### config.mk
export PLATFORM = asap7
export DESIGN_NAME = crc_frame_appender
export DESIGN_NICKNAME = d
export VERILOG_FILES = /design/src/rtl/crc_frame_appender.sv
export SDC_FILE = /design/constraint.sdc
export NUM_CORES = 1
export LEC_CHECK = 0
export ABC_AREA = 1
export ABC_CLOCK_PERIOD_IN_PS = 585
export BUFFER_PORTS_ARGS = -buffer_cell BUFx4_ASAP7_75t_R
export CAP_MARGIN = 30
export CORE_ASPECT_RATIO = 1.2
export CORE_MARGIN = 1
export CORE_UTILIZATION = 48
export CORNER = TC
export CTS_CLUSTER_DIAMETER = 25
export DETAILED_ROUTE_END_ITERATION = 10
export PLACE_DENSITY = 0.79
export RECOVER_POWER = 100
export SYNTH_ARGS = -nofsm -noshare
export SYNTH_HDL_FRONTEND = slang
export SYNTH_SLANG_ARGS = --single-unit
### constraint.sdc
# times in ps, capacitances in fF
create_clock -name i_clk -period 585 [get_ports i_clk]
set_input_delay 58.5 -clock i_clk [delete_from_list [all_inputs] [get_ports i_clk]]
set_output_delay 58.5 -clock i_clk [all_outputs]
set_load 1 [all_outputs]
### src/rtl/crc_frame_appender.sv
// crc_frame_appender: byte stream in, same bytes out with an MSB-first CRC appended after each frame.
// Latency: one cycle from input accept to o_m_data; NBYTES CRC bytes follow the frame's last data byte.
// Backpressure: single registered output stage; o_s_ready = output free and not appending a CRC.
// Ports: i_clk / i_reset_n (async, active-low); i_s_data/i_s_valid/i_s_last/o_s_ready input stream;
//   o_m_data/o_m_valid/o_m_last/i_m_ready output stream (o_m_last on final CRC byte);
//   o_frame_cnt counts frames whose last CRC byte was accepted downstream, wrapping at 0xFFFF.
module crc_frame_appender #(
  parameter int                   CRC_WIDTH = 8,
  parameter logic [CRC_WIDTH-1:0] POLY      = 'h07,
  parameter logic [CRC_WIDTH-1:0] INIT      = 'h00,
  parameter logic [CRC_WIDTH-1:0] XOR_OUT   = 'h00
) (
  input  logic        i_clk,
  input  logic        i_reset_n,
  input  logic [7:0]  i_s_data,
  input  logic        i_s_valid,
  input  logic        i_s_last,
  output logic        o_s_ready,
  output logic [7:0]  o_m_data,
  output logic        o_m_valid,
  output logic        o_m_last,
  input  logic        i_m_ready,
  output logic [15:0] o_frame_cnt
);

  localparam int         NBYTES   = CRC_WIDTH / 8;
  localparam logic [1:0] LAST_IDX = 2'(NBYTES - 1);

  typedef enum logic {ST_DATA, ST_APPEND} state_t;

  state_t               r_state, w_state_nxt;
  logic [CRC_WIDTH-1:0] r_crc, r_fcrc;
  logic [CRC_WIDTH-1:0] w_crc_upd, w_fcrc_sh;
  logic [1:0]           r_idx;
  logic [7:0]           r_m_data;
  logic                 r_m_valid, r_m_last;
  logic [15:0]          r_frame_cnt;
  logic [7:0]           w_crc_byte;
  logic                 w_ofree, w_accept, w_load_crc, w_last_crc, w_pop_last;

  // Serial MSB-first CRC over one byte, bit 7 first, no reflection.
  function automatic logic [CRC_WIDTH-1:0] crc_byte(input logic [CRC_WIDTH-1:0] c,
                                                    input logic [7:0]           d);
    logic [CRC_WIDTH-1:0] x;
    logic                 fb;
    x = c;
    for (int b = 7; b >= 0; b--) begin
      fb = x[CRC_WIDTH-1] ^ d[b];
      x  = {x[CRC_WIDTH-2:0], 1'b0};
      if (fb) x = x ^ POLY;
    end
    return x;
  endfunction

  assign w_crc_upd  = crc_byte(r_crc, i_s_data);
  // Select the CRC byte for the current index, most-significant byte first.
  assign w_fcrc_sh  = r_fcrc >> (8 * (NBYTES - 1 - int'(r_idx)));
  assign w_crc_byte = w_fcrc_sh[7:0];
  assign w_pop_last = r_m_valid && i_m_ready && r_m_last;

  // FSM: state register
  always_ff @(posedge i_clk or negedge i_reset_n) begin
    if (!i_reset_n) r_state <= ST_DATA;
    else            r_state <= w_state_nxt;
  end

  // FSM: next state
  always_comb begin
    w_state_nxt = r_state;
    case (r_state)
      ST_DATA:   if (w_accept && i_s_last) w_state_nxt = ST_APPEND;
      ST_APPEND: if (w_last_crc)           w_state_nxt = ST_DATA;
      default:                             w_state_nxt = ST_DATA;
    endcase
  end

  // FSM: outputs / strobes
  always_comb begin
    w_ofree    = !r_m_valid || i_m_ready;
    o_s_ready  = 1'b0;
    w_load_crc = 1'b0;
    case (r_state)
      ST_DATA:   o_s_ready  = w_ofree;
      ST_APPEND: w_load_crc = w_ofree;
      default:   o_s_ready  = 1'b0;
    endcase
    w_accept   = i_s_valid && o_s_ready;
    w_last_crc = w_load_crc && (r_idx == LAST_IDX);
  end

  // Output register, running CRC, frame CRC latch and byte index.
  always_ff @(posedge i_clk or negedge i_reset_n) begin
    if (!i_reset_n) begin
      r_crc     <= INIT;
      r_fcrc    <= '0;
      r_idx     <= '0;
      r_m_data  <= '0;
      r_m_valid <= 1'b0;
      r_m_last  <= 1'b0;
    end else if (w_accept) begin
      r_m_data  <= i_s_data;
      r_m_valid <= 1'b1;
      r_m_last  <= 1'b0;
      r_crc     <= w_crc_upd;
      if (i_s_last) begin
        r_fcrc <= w_crc_upd ^ XOR_OUT;
        r_idx  <= '0;
      end
    end else if (w_load_crc) begin
      r_m_data  <= w_crc_byte;
      r_m_valid <= 1'b1;
      r_m_last  <= w_last_crc;
      if (w_last_crc) begin
        r_crc <= INIT;
        r_idx <= '0;
      end else begin
        r_idx <= r_idx + 2'd1;
      end
    end else if (w_ofree) begin
      r_m_valid <= 1'b0;
    end
  end

  always_ff @(posedge i_clk or negedge i_reset_n) begin
    if (!i_reset_n)      r_frame_cnt <= '0;
    else if (w_pop_last) r_frame_cnt <= r_frame_cnt + 16'd1;
  end

  assign o_m_data    = r_m_data;
  assign o_m_valid   = r_m_valid;
  assign o_m_last    = r_m_last;
  assign o_frame_cnt = r_frame_cnt;

endmodule
==> metrics list, run 1 <==
- The run finished with clean final reports.
- Measured in cells, the most critical reg-to-reg path has a length of 6.
- Cell row count: 36
- Number of H-tree levels: 2
- For this design the ratio of total power to cell area is 8980 nW/um^2.
* Maximum fanout along the worst path: 17
- Total power: 0.410 mW
- The first global-routing pass estimated 1030 um of wire.
* Global-route track usage on M3: 0.146
- Traced cell by cell, the critical path runs through INVx1, NOR2x1, AND3x1, INVx1, NOR2x1, AO21x1.
- The count of endpoints failing hold in the final timing report came to 0.
- In this run, post-CTS hold repair placed 0 buffers.
* Via count of the first global-routing pass: 2,380
- The congestion estimate from routability-driven global placement came to 0.524.
- Clock tree synthesis found a total of 45 sinks.
- Entering global routing, the biggest net connects 46 pins.
* Number of nets in the layout: 352
- Worst setup path class: flip-flop to flip-flop
- The mapped netlist covers 38.5 um^2.
- After global routing the overflow that remains totals 0.
- Count of vias placed by the detailed router: 2,325
* Iteration count of the initial detailed-routing pass: 2
* Number of buffers created by CTS: 5
* CTS tree: built
- In the final layout, the share of cells above drive strength 1 is 0.312.
* Number of cells produced by synthesis: 255
- The later pin in the worst-skew pair is clocked with a latency of 55 ps.
- Worst IR drop on VDD: 2.04 mV
- Counting distinct cell types in the post-synthesis netlist gives 29.
- For this run, the total global-route usage over all layers was measured as 0.0666.
- Data required time at the worst endpoint: 629 ps
* Global routing M4 resource utilization: 0.0211
- Core Box Area: 78.7 um^2
* Buffer levels on the longest clock path: 2
- The tightest min-delay check is of the input pin to async pin type.
- HPWL reported at the end of detailed placement: 493 um
- Count of port buffers added during placement: 39
- Reg-to-Reg End: r_fcrc[7]
* Leakage component of the power: 31.9 nW
* Post-synthesis register bit count: 45
* Avg WL per Cell: 1.49 um
* Count of boundary I/O pins: 40
- For this configuration, the core starts out at a cell density of 0.489.
- The first routing iteration left 34 violations.
* Antenna diode count: 0
* Count of unresolved DRC violations after routing: 0
- Total negative slack: 0 ps
* Syn avg cell area: 0.151 um^2
- Stage delay of the slowest cell on the critical path: 98 ps
* Area share of the leading cell type in the synthesized netlist: 0.443
* Period utilisation layout: 0.572
* Antenna violation net count after detailed routing: 0
- The die is 10.2 um wide.
* Most frequent cells in the layout: INVx1, DFFASRHQNx1, TIEHIx1
- Measured along the y axis, the die boundary spans 11.8 um.
- Post-CTS setup repair buffer count: 0
* Clock-pin slew on the worst setup and hold paths: 41 ps
* Area of the die: 120 um^2
* Post-route clock skew: 5.28 ps
- Of the synthesized area, sequential elements account for 0.443.
- Largest area contributor in the synthesized netlist: DFFASRHQNx1
- Headroom to the max-slew limit came out at 0.355.
- Reg-to-reg startpoint: r_state
- Cts repair resizes: 0
- Setup violations remaining at the end of the flow were counted as 0.
- Ranked by total cell area, the synthesized netlist is headed by DFFASRHQNx1, XOR2x2, NOR2x1.
- The cell sitting at the root of the clock tree is a BUFx2.
- CP startpoint kind: flip-flop
- Number of fill cells in the layout: 417
* Via/cell ratio: 5.64
- Relative to the synthesized area, the layout overhead comes to 18.5%.
* Peak Freq: 2.99 GHz
* Slack of the critical path: 250 ps
- Synth warn: 1
- Most common cell after layout, fill and taps aside: INVx1
- Timing analysis after detailed placement gives a worst setup slack of 264 ps.
- Final max-slew violation count: 0
- Most used routing layer: M3
* Flop2flop setup slack: 250 ps
- The slowest stage of the critical path belongs to the cell AND3x1.
- Final min period: 335 ps
* Max cap viols: 0
- At the pin with the least slew margin, the transition time is 206 ps.
- Setup repair after global routing left no endpoint under its margin.
- In the global route stage, M2 resource usage came out at 0.139.
- CP endpoint kind: flip-flop
- Total Routed Length: 614 um
- Worst Path Arrival: 379 ps
-- final cells by class --
class | instances | area, um^2 | share of cell area
Clock buffer | 7 | 0.612 | 0.0134
Clock inverter | 1 | 0.0729 | 0.00160
Inverter | 49 | 2.20 | 0.0482
Multi-Input combinational cell | 154 | 17.7 | 0.387
Sequential cell | 45 | 17.1 | 0.374
Tap cell | 72 | 2.10 | 0.0460
Tie cell | 45 | 1.97 | 0.0431
Timing Repair Buffer | 39 | 3.95 | 0.0866
-- per-stage QoR --
step	util	instance area, um^2	std cells	hold slack, ps
final	0.580	45.7	412	31.3
after global routing	0.580	45.7	412	36.6
after CTS	0.587	46.2	412	15.3
after detailed placement	0.578	45.5	404	67.0
after global placement	0.578	45.5	404	64.1
after floorplan	-	40.4	299	37.3
-- Yosys cell counts, drive strengths merged --
| cell type | n |
|---|---|
| XOR2 | 24 |
| TIEHI | 1 |
| NAND2 | 23 |
| OAI21 | 5 |
| AND2 | 4 |
| BUF | 6 |
| OR4 | 1 |
| OA22 | 1 |
| AO221 | 8 |
| AO22 | 5 |
| DFFASRHQN | 45 |
| OA21 | 2 |
| AND3 | 11 |
| OR3 | 3 |
| XNOR2 | 7 |
| NOR2 | 34 |
| AOI22 | 1 |
| AND4 | 4 |
| INV | 49 |
| AOI21 | 11 |
| AO21 | 10 |
-- registers in the layout, indices dropped and copies added, names as in the netlist --
signal,cells
o_m_valid,1
o_m_last,1
r_state,1
r_idx,2
o_m_data,8
o_frame_cnt,16
r_crc,8
r_fcrc,8
-- critical path: cells and delay by family (launching register included) --
kind	cells	cell delay (ps)
AOI/OAI and AO/OA	1	17
buffers and inverters	2	66
DFF	1	81
and+or+nand+nor	3	157
-- how the worst max path moves through the flow --
| stage | startpoint | end | slack [ps] |
|---|---|---|---|
| after detailed placement | i_m_ready | r_fcrc[7] | 264 |
| after global placement | i_m_ready | r_fcrc[7] | 269 |
| after global routing | r_state | r_idx[0] | 234 |
| after CTS | o_m_valid | r_idx[0] | 266 |
| final | r_state | r_fcrc[7] | 250 |
| after floorplan | o_frame_cnt[1] | o_frame_cnt[11] | 338 |
-- routing by layer --
metal	share of wire	vias up	routed length, um
M3	0.53	113	326
M2	0.34	1270	206
M7	0	-	0
M1	-	921	-
M6	0	0	0
M5	0.029	0	18
M4	0.10	21	62
-- kinds of logic after synthesis --
logic type	synth area share
other	0.00114
buffers and inverters	0.0844
AND/OR/NAND/NOR	0.206
XOR/XNOR	0.129
AO/OA/AOI/OAI	0.136
flip-flops	0.443
-- report_power, final --
| group | switching, mW | internal (mW) |
|---|---|---|
| sequential | 0.0218 | 0.123 |
| clock | 0.0287 | 0.0168 |
| combinational | 0.103 | 0.116 |
(Power assumes the default switching activity.)
==> run 2: changes to the inputs <==
- ABC_CLOCK_PERIOD_IN_PS: 585 -> 300
- PLACE_DENSITY: 0.79 -> 0.82
- clock period: 585 -> 300 ps (I/O delays scaled with it)
==> metrics list, run 2 (synthesized netlist as in run 1, its figures left out) <==
* P&R area growth vs syn: 20.0%
* Antenna violation net count after detailed routing: 0 (unchanged)
- The global-route wire length before repair was 1080 um (+4.6%).
- Count of vias placed by the detailed router: 2,429 (+4.5%)
- Number of fill cells in the layout: 401 (-3.8%)
- Area of the multi-input gates: 17.9 um^2 (+1.3%)
- In the layout the commonest cells are INVx1, DFFASRHQNx1, TIEHIx1.
- The cell area after layout was 46.2 um^2 (+1.2%).
- The floorplan die area is 120 um^2 (unchanged).
* Data required time at the worst endpoint: 343 ps (-286 ps)
- The transition time of the tightest slew-check pin is 206 ps (-0.630 ps).
- Total negative slack: 0 ps (unchanged)
- The worst setup path is launched from a flip-flop.
- Total length of routed M3 wires: 349 um (+7.1%)
- The number of buffers added for setup after CTS is 0 (unchanged).
- The final critical-path required period is 277 ps (-57.8 ps).
* First element of the critical path: o_frame_cnt[1]
* Slowest cell on the critical path: DFFASRHQNx1
- The pin count of the biggest net entering global routing is 46 (unchanged).
- The count of pins over their slew limit came to 0 (unchanged).
- The routability congestion estimate from global placement is 0.526 (+0.50%).
- Most common cell after layout, fill and taps aside: INVx1
- Root buffer cell: BUFx2
- The placed cell area is 45.7 um^2 (+0.38%).
* Count of unresolved DRC violations after routing: 0 (unchanged)
- Avg WL per Cell: 1.58 um (+6.3%)
- CTS tree: built
* Clock-pin slew on the worst setup and hold paths: 44 ps (+3 ps)
- Remaining max-slew budget at the tightest pin: 0.357 (+0.00197)
- Hold Fails Final Rpt: 0 (unchanged)
- The final setup skew was 6.30 ps (+1.02 ps).
* Crit path buffers/inverters: 1 (-1)
- Insertion delay to the later sink of the worst-skew pair: 57 ps (+2 ps)
* Max cap viols: 0 (unchanged)
- Overflow left after global routing: 0 (unchanged)
- Register Area: 17.1 um^2 (unchanged)
- The flow ran to the end, and the final reports show no timing, DRC or antenna violations.
- The number of cells upsized or downsized after cts came to 0 (unchanged).
- The CTS sink count is 45 (unchanged).
- Worst Path Arrival: 320 ps (-59 ps)
- The cell row count came to 36 (unchanged).
- The final clock period utilization by the worst path is 0.924 (+0.351).
- The delay contributed by the slowest stage of the critical path came to 75 ps (-23 ps).
- The detailed-routing iteration count for the pre-antenna-repair pass was 4 (+2).
* Number of H-tree levels: 2 (unchanged)
* Worst setup path class: flip-flop to flip-flop
- The final core area utilization came to 0.587 (+0.00722).
- The wire length reported by the detailed router is 659 um (+7.3%).
* Via/cell ratio: 5.84 (+3.5%)
- The count of input and output buffers is 39 (unchanged).
- The fmax is 3.61 GHz (+21%).
* Number of buffers created by CTS: 5 (unchanged)
- Flip-flop count of the largest register, all copies and words added: 16 (unchanged)
- The post-route worst setup slack was 22.9 ps (-227 ps).
- The worst setup path is captured at a flip-flop.
- Walking the worst path, the cells encountered are NOR2x1, NAND2x2, NOR2x1, NAND2x1, INVx4, NAND2x2, NOR2x2, XOR2x2.
- The pre-CTS worst setup slack came to 36.8 ps (-227 ps).
* DIE HEIGHT: 11.8 um (unchanged)
- Setup repair after global routing left no endpoint under its margin.
* Count of boundary I/O pins: 40 (unchanged)
- The worst hold path begins at i_s_data[0].
- Setup violations, final: 0 (unchanged)
* Via count of the first global-routing pass: 2,375 (-0.21%)
- Horizontal die dimension: 10.2 um (unchanged)
- The final-stage net count was 356 (+1.1%).
- The worst-case clock buffer depth came to 2 (unchanged).
- The placeable core region was 78.7 um^2 (unchanged).
- Antenna diode count: 0 (unchanged)
- Leakage component of the power: 32.7 nW (+2.5%)
- Critical path's top delay family: simple AND/OR/NAND/NOR gates
- The sum of internal, switching and leakage power is 0.816 mW (+99%).
- The highest net fanout along the worst path came to 4 (-13).
- The number of violations reported at the end of detailed-routing iteration 0 was 28 (-18%).
- Fraction of final layout cells with drive strength greater than 1: 0.328 (+0.0167)
* HPWL reported at the end of detailed placement: 522 um (+5.9%)
* Areal power density over the cells: 17,600 nW/um^2 (+97%)
* Global routing usage summed across all routing layers: 0.0706 (+0.00398)
* Reg-to-reg startpoint: o_frame_cnt[1]
* DRT M2 WL: 227 um (+10%)
- The number of hold buffers added after CTS was 1 (+1).
- Hold/Removal Path Class: input pin to flip-flop
* Amount of wire on M4 after detailed routing: 60 um (-3.2%)
- Worst IR drop on VDD: 4.51 mV (+120%)
- The starting density of the core was 0.489 (unchanged).
[run 2: layer usage]
| layer | vias to the layer above | part of all wire | track usage |
|---|---|---|---|
| M5 | 0 | 0.032 | 0.0198 |
| M7 | - | 0 | 0 |
| M6 | 0 | 0 | 0 |
| M2 | 1340 | 0.34 | 0.146 |
| M1 | 929 | - | - |
| M3 | 135 | 0.53 | 0.154 |
| M4 | 25 | 0.091 | 0.0242 |
[run 2: report_power, final]
group          leakage [nW]  switching [mW]  internal (mW)  total, mW
sequential             7.58          0.0439          0.241      0.285
combinational          24.4           0.210          0.229      0.438
clock                 0.801          0.0589         0.0338     0.0927
total                  32.7           0.313          0.503      0.816
[run 2: path summary, 6_finish.rpt]
kind | end | slack [ps] | cells past startpoint
max | o_frame_cnt[11] | 23 | 8
min | o_m_data[0] | 13 | 3
max reg2reg | o_frame_cnt[11] | 23 | 8
min reg2reg | r_idx[1] | 63 | 1
max in group asynchronous | o_frame_cnt[1] | 215 | 3
min in group asynchronous | o_frame_cnt[13] | 32 | 3
[run 2: worst reg2reg max path: cells and delay by family (launching register included)]
kind / cells / stage delay, ps
AND/OR/NAND/NOR: 6 / 136
XOR/XNOR: 1 / 36
buffers and inverters: 1 / 17
flip-flops: 1 / 75
[run 2: final cells by class]
cell class,count,share of cell area
timing repair buffer,43,0.0921
clock inverter,2,0.00315
tie,45,0.0426
multi-input combinational,154,0.388
clock buffer,6,0.0123
sequential,45,0.369
tap,72,0.0454
inverter,49,0.0476
[run 2: through the flow]
step	instances	hold slack (ps)
2_1_floorplan	299	8.84
3_3_place_gp	406	55.2
3_5_place_dp	406	55.9
4_1_cts	415	0.785
5_1_grt	416	9.40
6_report	416	13.3
==> run 3: changes to the inputs <==
- ABC_AREA: 1 -> not set
- CORE_MARGIN: 1 -> 2.5
==> metrics list, run 3 <==
- The run finished with clean final reports.
- The routability congestion estimate from global placement came to 0.517 (-1.9%).
- The number of buffers added for setup after CTS came to 0 (unchanged).
- Initial core utilization: 0.499 (+0.0102)
* Number of H-tree levels: 2 (unchanged)
* P&R area growth vs syn: 26.4%
* Count of port buffers added during placement: 39 (unchanged)
* Areal power density over the cells: 20,000 nW/um^2 (+13%)
* Final design area excluding fillers: 42.8 um^2 (-7.4%)
- The number of warnings issued by yosys is 1 (unchanged).
- Final max-slew violation count: 0 (unchanged)
- Setup repair after global routing left no endpoint under its margin.
- Insertion delay to the later sink of the worst-skew pair: 54 ps (-3 ps)
- The global-route wire length before repair is 1020 um (-5.9%).
* Share of synthesized registers carrying an async set or reset: 1.00 (unchanged)
- Leakage component of the power: 26.7 nW (-18%)
- The normalized max-slew margin came to 0.361 (+0.00383).
* Via count of the first global-routing pass: 2,067 (-13%)
- Worst setup path class: flip-flop to flip-flop
* Hold Fails Final Rpt: 0 (unchanged)
- The final global-route overflow total is 0 (unchanged).
- Count of vias placed by the detailed router: 2,258 (-7.0%)
- Slowest cell on the critical path: DFFASRHQNx1
* Count of placed standard cells including taps: 372 (-8.4%)
- The height of the die is 14.2 um (+20%).
* Max cap viols: 0 (unchanged)
* DRT M2 WL: 226 um (-0.44%)
- The total clock buffers created by CTS is 5 (unchanged).
- The synthesized design spends more area on one cell type than any other, namely DFFASRHQNx1.
* Antenna violation net count after detailed routing: 0 (unchanged)
- Hold/Removal Path Class: input pin to flip-flop
* Area of the die: 180 um^2 (+50%)
- The worst hold slack is 3.91 ps (-9.39 ps).
- Topmost layer with routed signal wires: M5
* Setup WS pre-CTS: 23.3 ps (-13.6 ps)
- Total negative slack: 0 ps (unchanged)
* Peak Freq: 3.53 GHz (-2.3%)
* Dominant cells by area after synthesis: DFFASRHQNx1, XNOR2x2, INVx1
- Worst Path Arrival: 323 ps (+3 ps)
- Top cells by count, synth: DFFASRHQNx1, INVx1, XNOR2x2, AND2x2
- Root buffer cell: BUFx2
- Worst IR drop on VDD: 4.98 mV (+10%)
* Via/cell ratio: 5.91 (+1.2%)
* Cell row count: 33 (-8.3%)
- The synthesized area divided by synthesized cell count is 0.155 um^2 (+2.4%).
- The worst setup path is captured at a flip-flop.
- The placeable core region is 67.8 um^2 (-14%).
* Finished Layout Cells: 382 (-8.2%)
- The number of flip-flops in the largest register was 16 (unchanged).
- Clock-pin slew on the worst setup and hold paths: 37 ps (-6 ps)
- The number of cells upsized or downsized after cts is 0 (unchanged).
* Most common flop cell mapped by yosys: DFFASRHQNx1
* Number of cells produced by synthesis: 219 (-14%)
* Period utilisation layout: 0.945 (+0.0215)
- The final-stage net count is 329 (-7.6%).
- The transition time of the tightest slew-check pin was 204 ps (-1.22 ps).
- The cell family contributing the most delay on the critical path is simple AND/OR/NAND/NOR gates.
- The number of synthesized register bits is 45 (unchanged).
- The placed wire-length estimate was 504 um (-3.4%).
- Total power: 0.856 mW (+4.9%)
- Global routing usage summed across all routing layers: 0.0433 (-0.0274)
- The delay contributed by the slowest stage of the critical path is 71 ps (-4 ps).
- The required time of the critical path came to 340 ps (-4 ps).
- The number of hold buffers added after CTS is 1 (unchanged).
- Starting DRC count in detailed routing: 63 (+130%)
- The CTS sink count was 45 (unchanged).
* Setup violations, final: 0 (unchanged)
* Buffer levels on the longest clock path: 2 (unchanged)
* Post-route clock skew: 4.99 ps (-1.31 ps)
* Amount of wire on M4 after detailed routing: 59 um (-1.7%)
- The wire length reported by the detailed router is 634 um (-3.8%).
- Iteration count of the initial detailed-routing pass: 4 (unchanged)
* Area share of the leading cell type in the synthesized netlist: 0.503 (+0.0606)
* Horizontal die dimension: 12.7 um (+24%)
- The post-route worst setup slack is 16.4 ps (-6.45 ps).
- Portion of the post-synthesis area used by sequential elements: 0.503 (+0.0606)
* Antenna diode count: 0 (unchanged)
- Most frequent cells in the layout: INVx1, DFFASRHQNx1, TIEHIx1
* Avg WL per Cell: 1.66 um (+4.8%)
- CP startpoint kind: flip-flop
- The unique cell type count in the Yosys netlist came to 23 (-21%).
- Count of unresolved DRC violations after routing: 0 (unchanged)
- The cell area after synthesis was 33.9 um^2 (-12%).
- Maximum fanout along the worst path: 3 (-1)
* Share of the core filled with cells: 0.631 (+0.0442)
- Total length of routed M3 wires: 311 um (-11%)
- The total buffers and inverters traversed by the critical path came to 1 (unchanged).
* Maximum number of pins on one net before global-route repair: 46 (unchanged)
- Walking the worst path, the cells encountered are OR4x1, OR3x1, OR5x1, BUFx2, OAI21x1, AND2x2.
* Fraction of final layout cells with drive strength greater than 1: 0.354 (+0.0259)
* Placement Cell Area: 42.1 um^2 (-7.8%)
- The I/O pin count came to 40 (unchanged).
- The final critical-path required period is 284 ps (+6.45 ps).
- TritonCTS built the clock tree.
-- run 3: cell count changes in the layout (fill, tap and decap cells not counted), moves of 7 or more --
cell,delta
AND2x2,+10
AO221x1,+8
AO221x2,-8
AO32x1,+7
AOI21x1,-11
BUFx2,+8
NAND2x1,-15
NOR2x1,-22
NOR2x2,-8
OR3x1,+7
XNOR2x2,+23
XOR2x2,-21
-- run 3: routing by layer --
layer  vias to the layer above  GRT usage
M1                         855          -
M3                         151     0.0915
M2                        1222     0.0870
M5                           0     0.0157
M4                          30     0.0155
M7                           -          0
M6                           0          0
-- run 3: report_power, final --
part	leakage (nW)	switching [mW]	internal, mW
Combinational	18.3	0.193	0.272
Clock	0.648	0.0528	0.0315
Sequential	7.74	0.0449	0.261
-- run 3: cell type report --
type | count | area, um^2
clock buffers | 7 | 0.612
well taps | 66 | 1.92
repair buffers | 50 | 4.77
multi-input cells | 124 | 14.5
inverters | 45 | 1.97
fillers | 350 | 25.0
flip-flops and latches | 45 | 17.1
tie cells | 45 | 1.97
-- run 3: cells by family (layout without fill, tap and decap cells) --
family | count (synthesis) | after routing | share of synthesized area
flip-flops | 45 | 45 | 0.503
AND/OR/NAND/NOR | 53 | 53 | 0.140
buffers and inverters | 49 | 102 | 0.0667
other | 1 | 45 | 0.00129
XOR/XNOR | 34 | 34 | 0.161
AO/OA/AOI/OAI | 37 | 37 | 0.127
-- run 3: worst paths after layout --
path / end / cells past startpoint / start / slack [ps]
setup / recovery: o_frame_cnt[14] / 6 / o_frame_cnt[8] / 16
hold / removal: o_m_valid / 3 / i_s_valid / 4
setup reg to reg: o_frame_cnt[14] / 6 / o_frame_cnt[8] / 16
hold reg to reg: r_state / 1 / r_state / 60
max in group asynchronous: r_fcrc[0] / 2 / i_reset_n / 234
min in group asynchronous: o_m_data[6] / 2 / i_reset_n / 19
-- run 3: tightest hold or removal path: cells and delay by family --
kind          cells  cell delay [ps]
simple gates      1                9
buf+inv           2               40
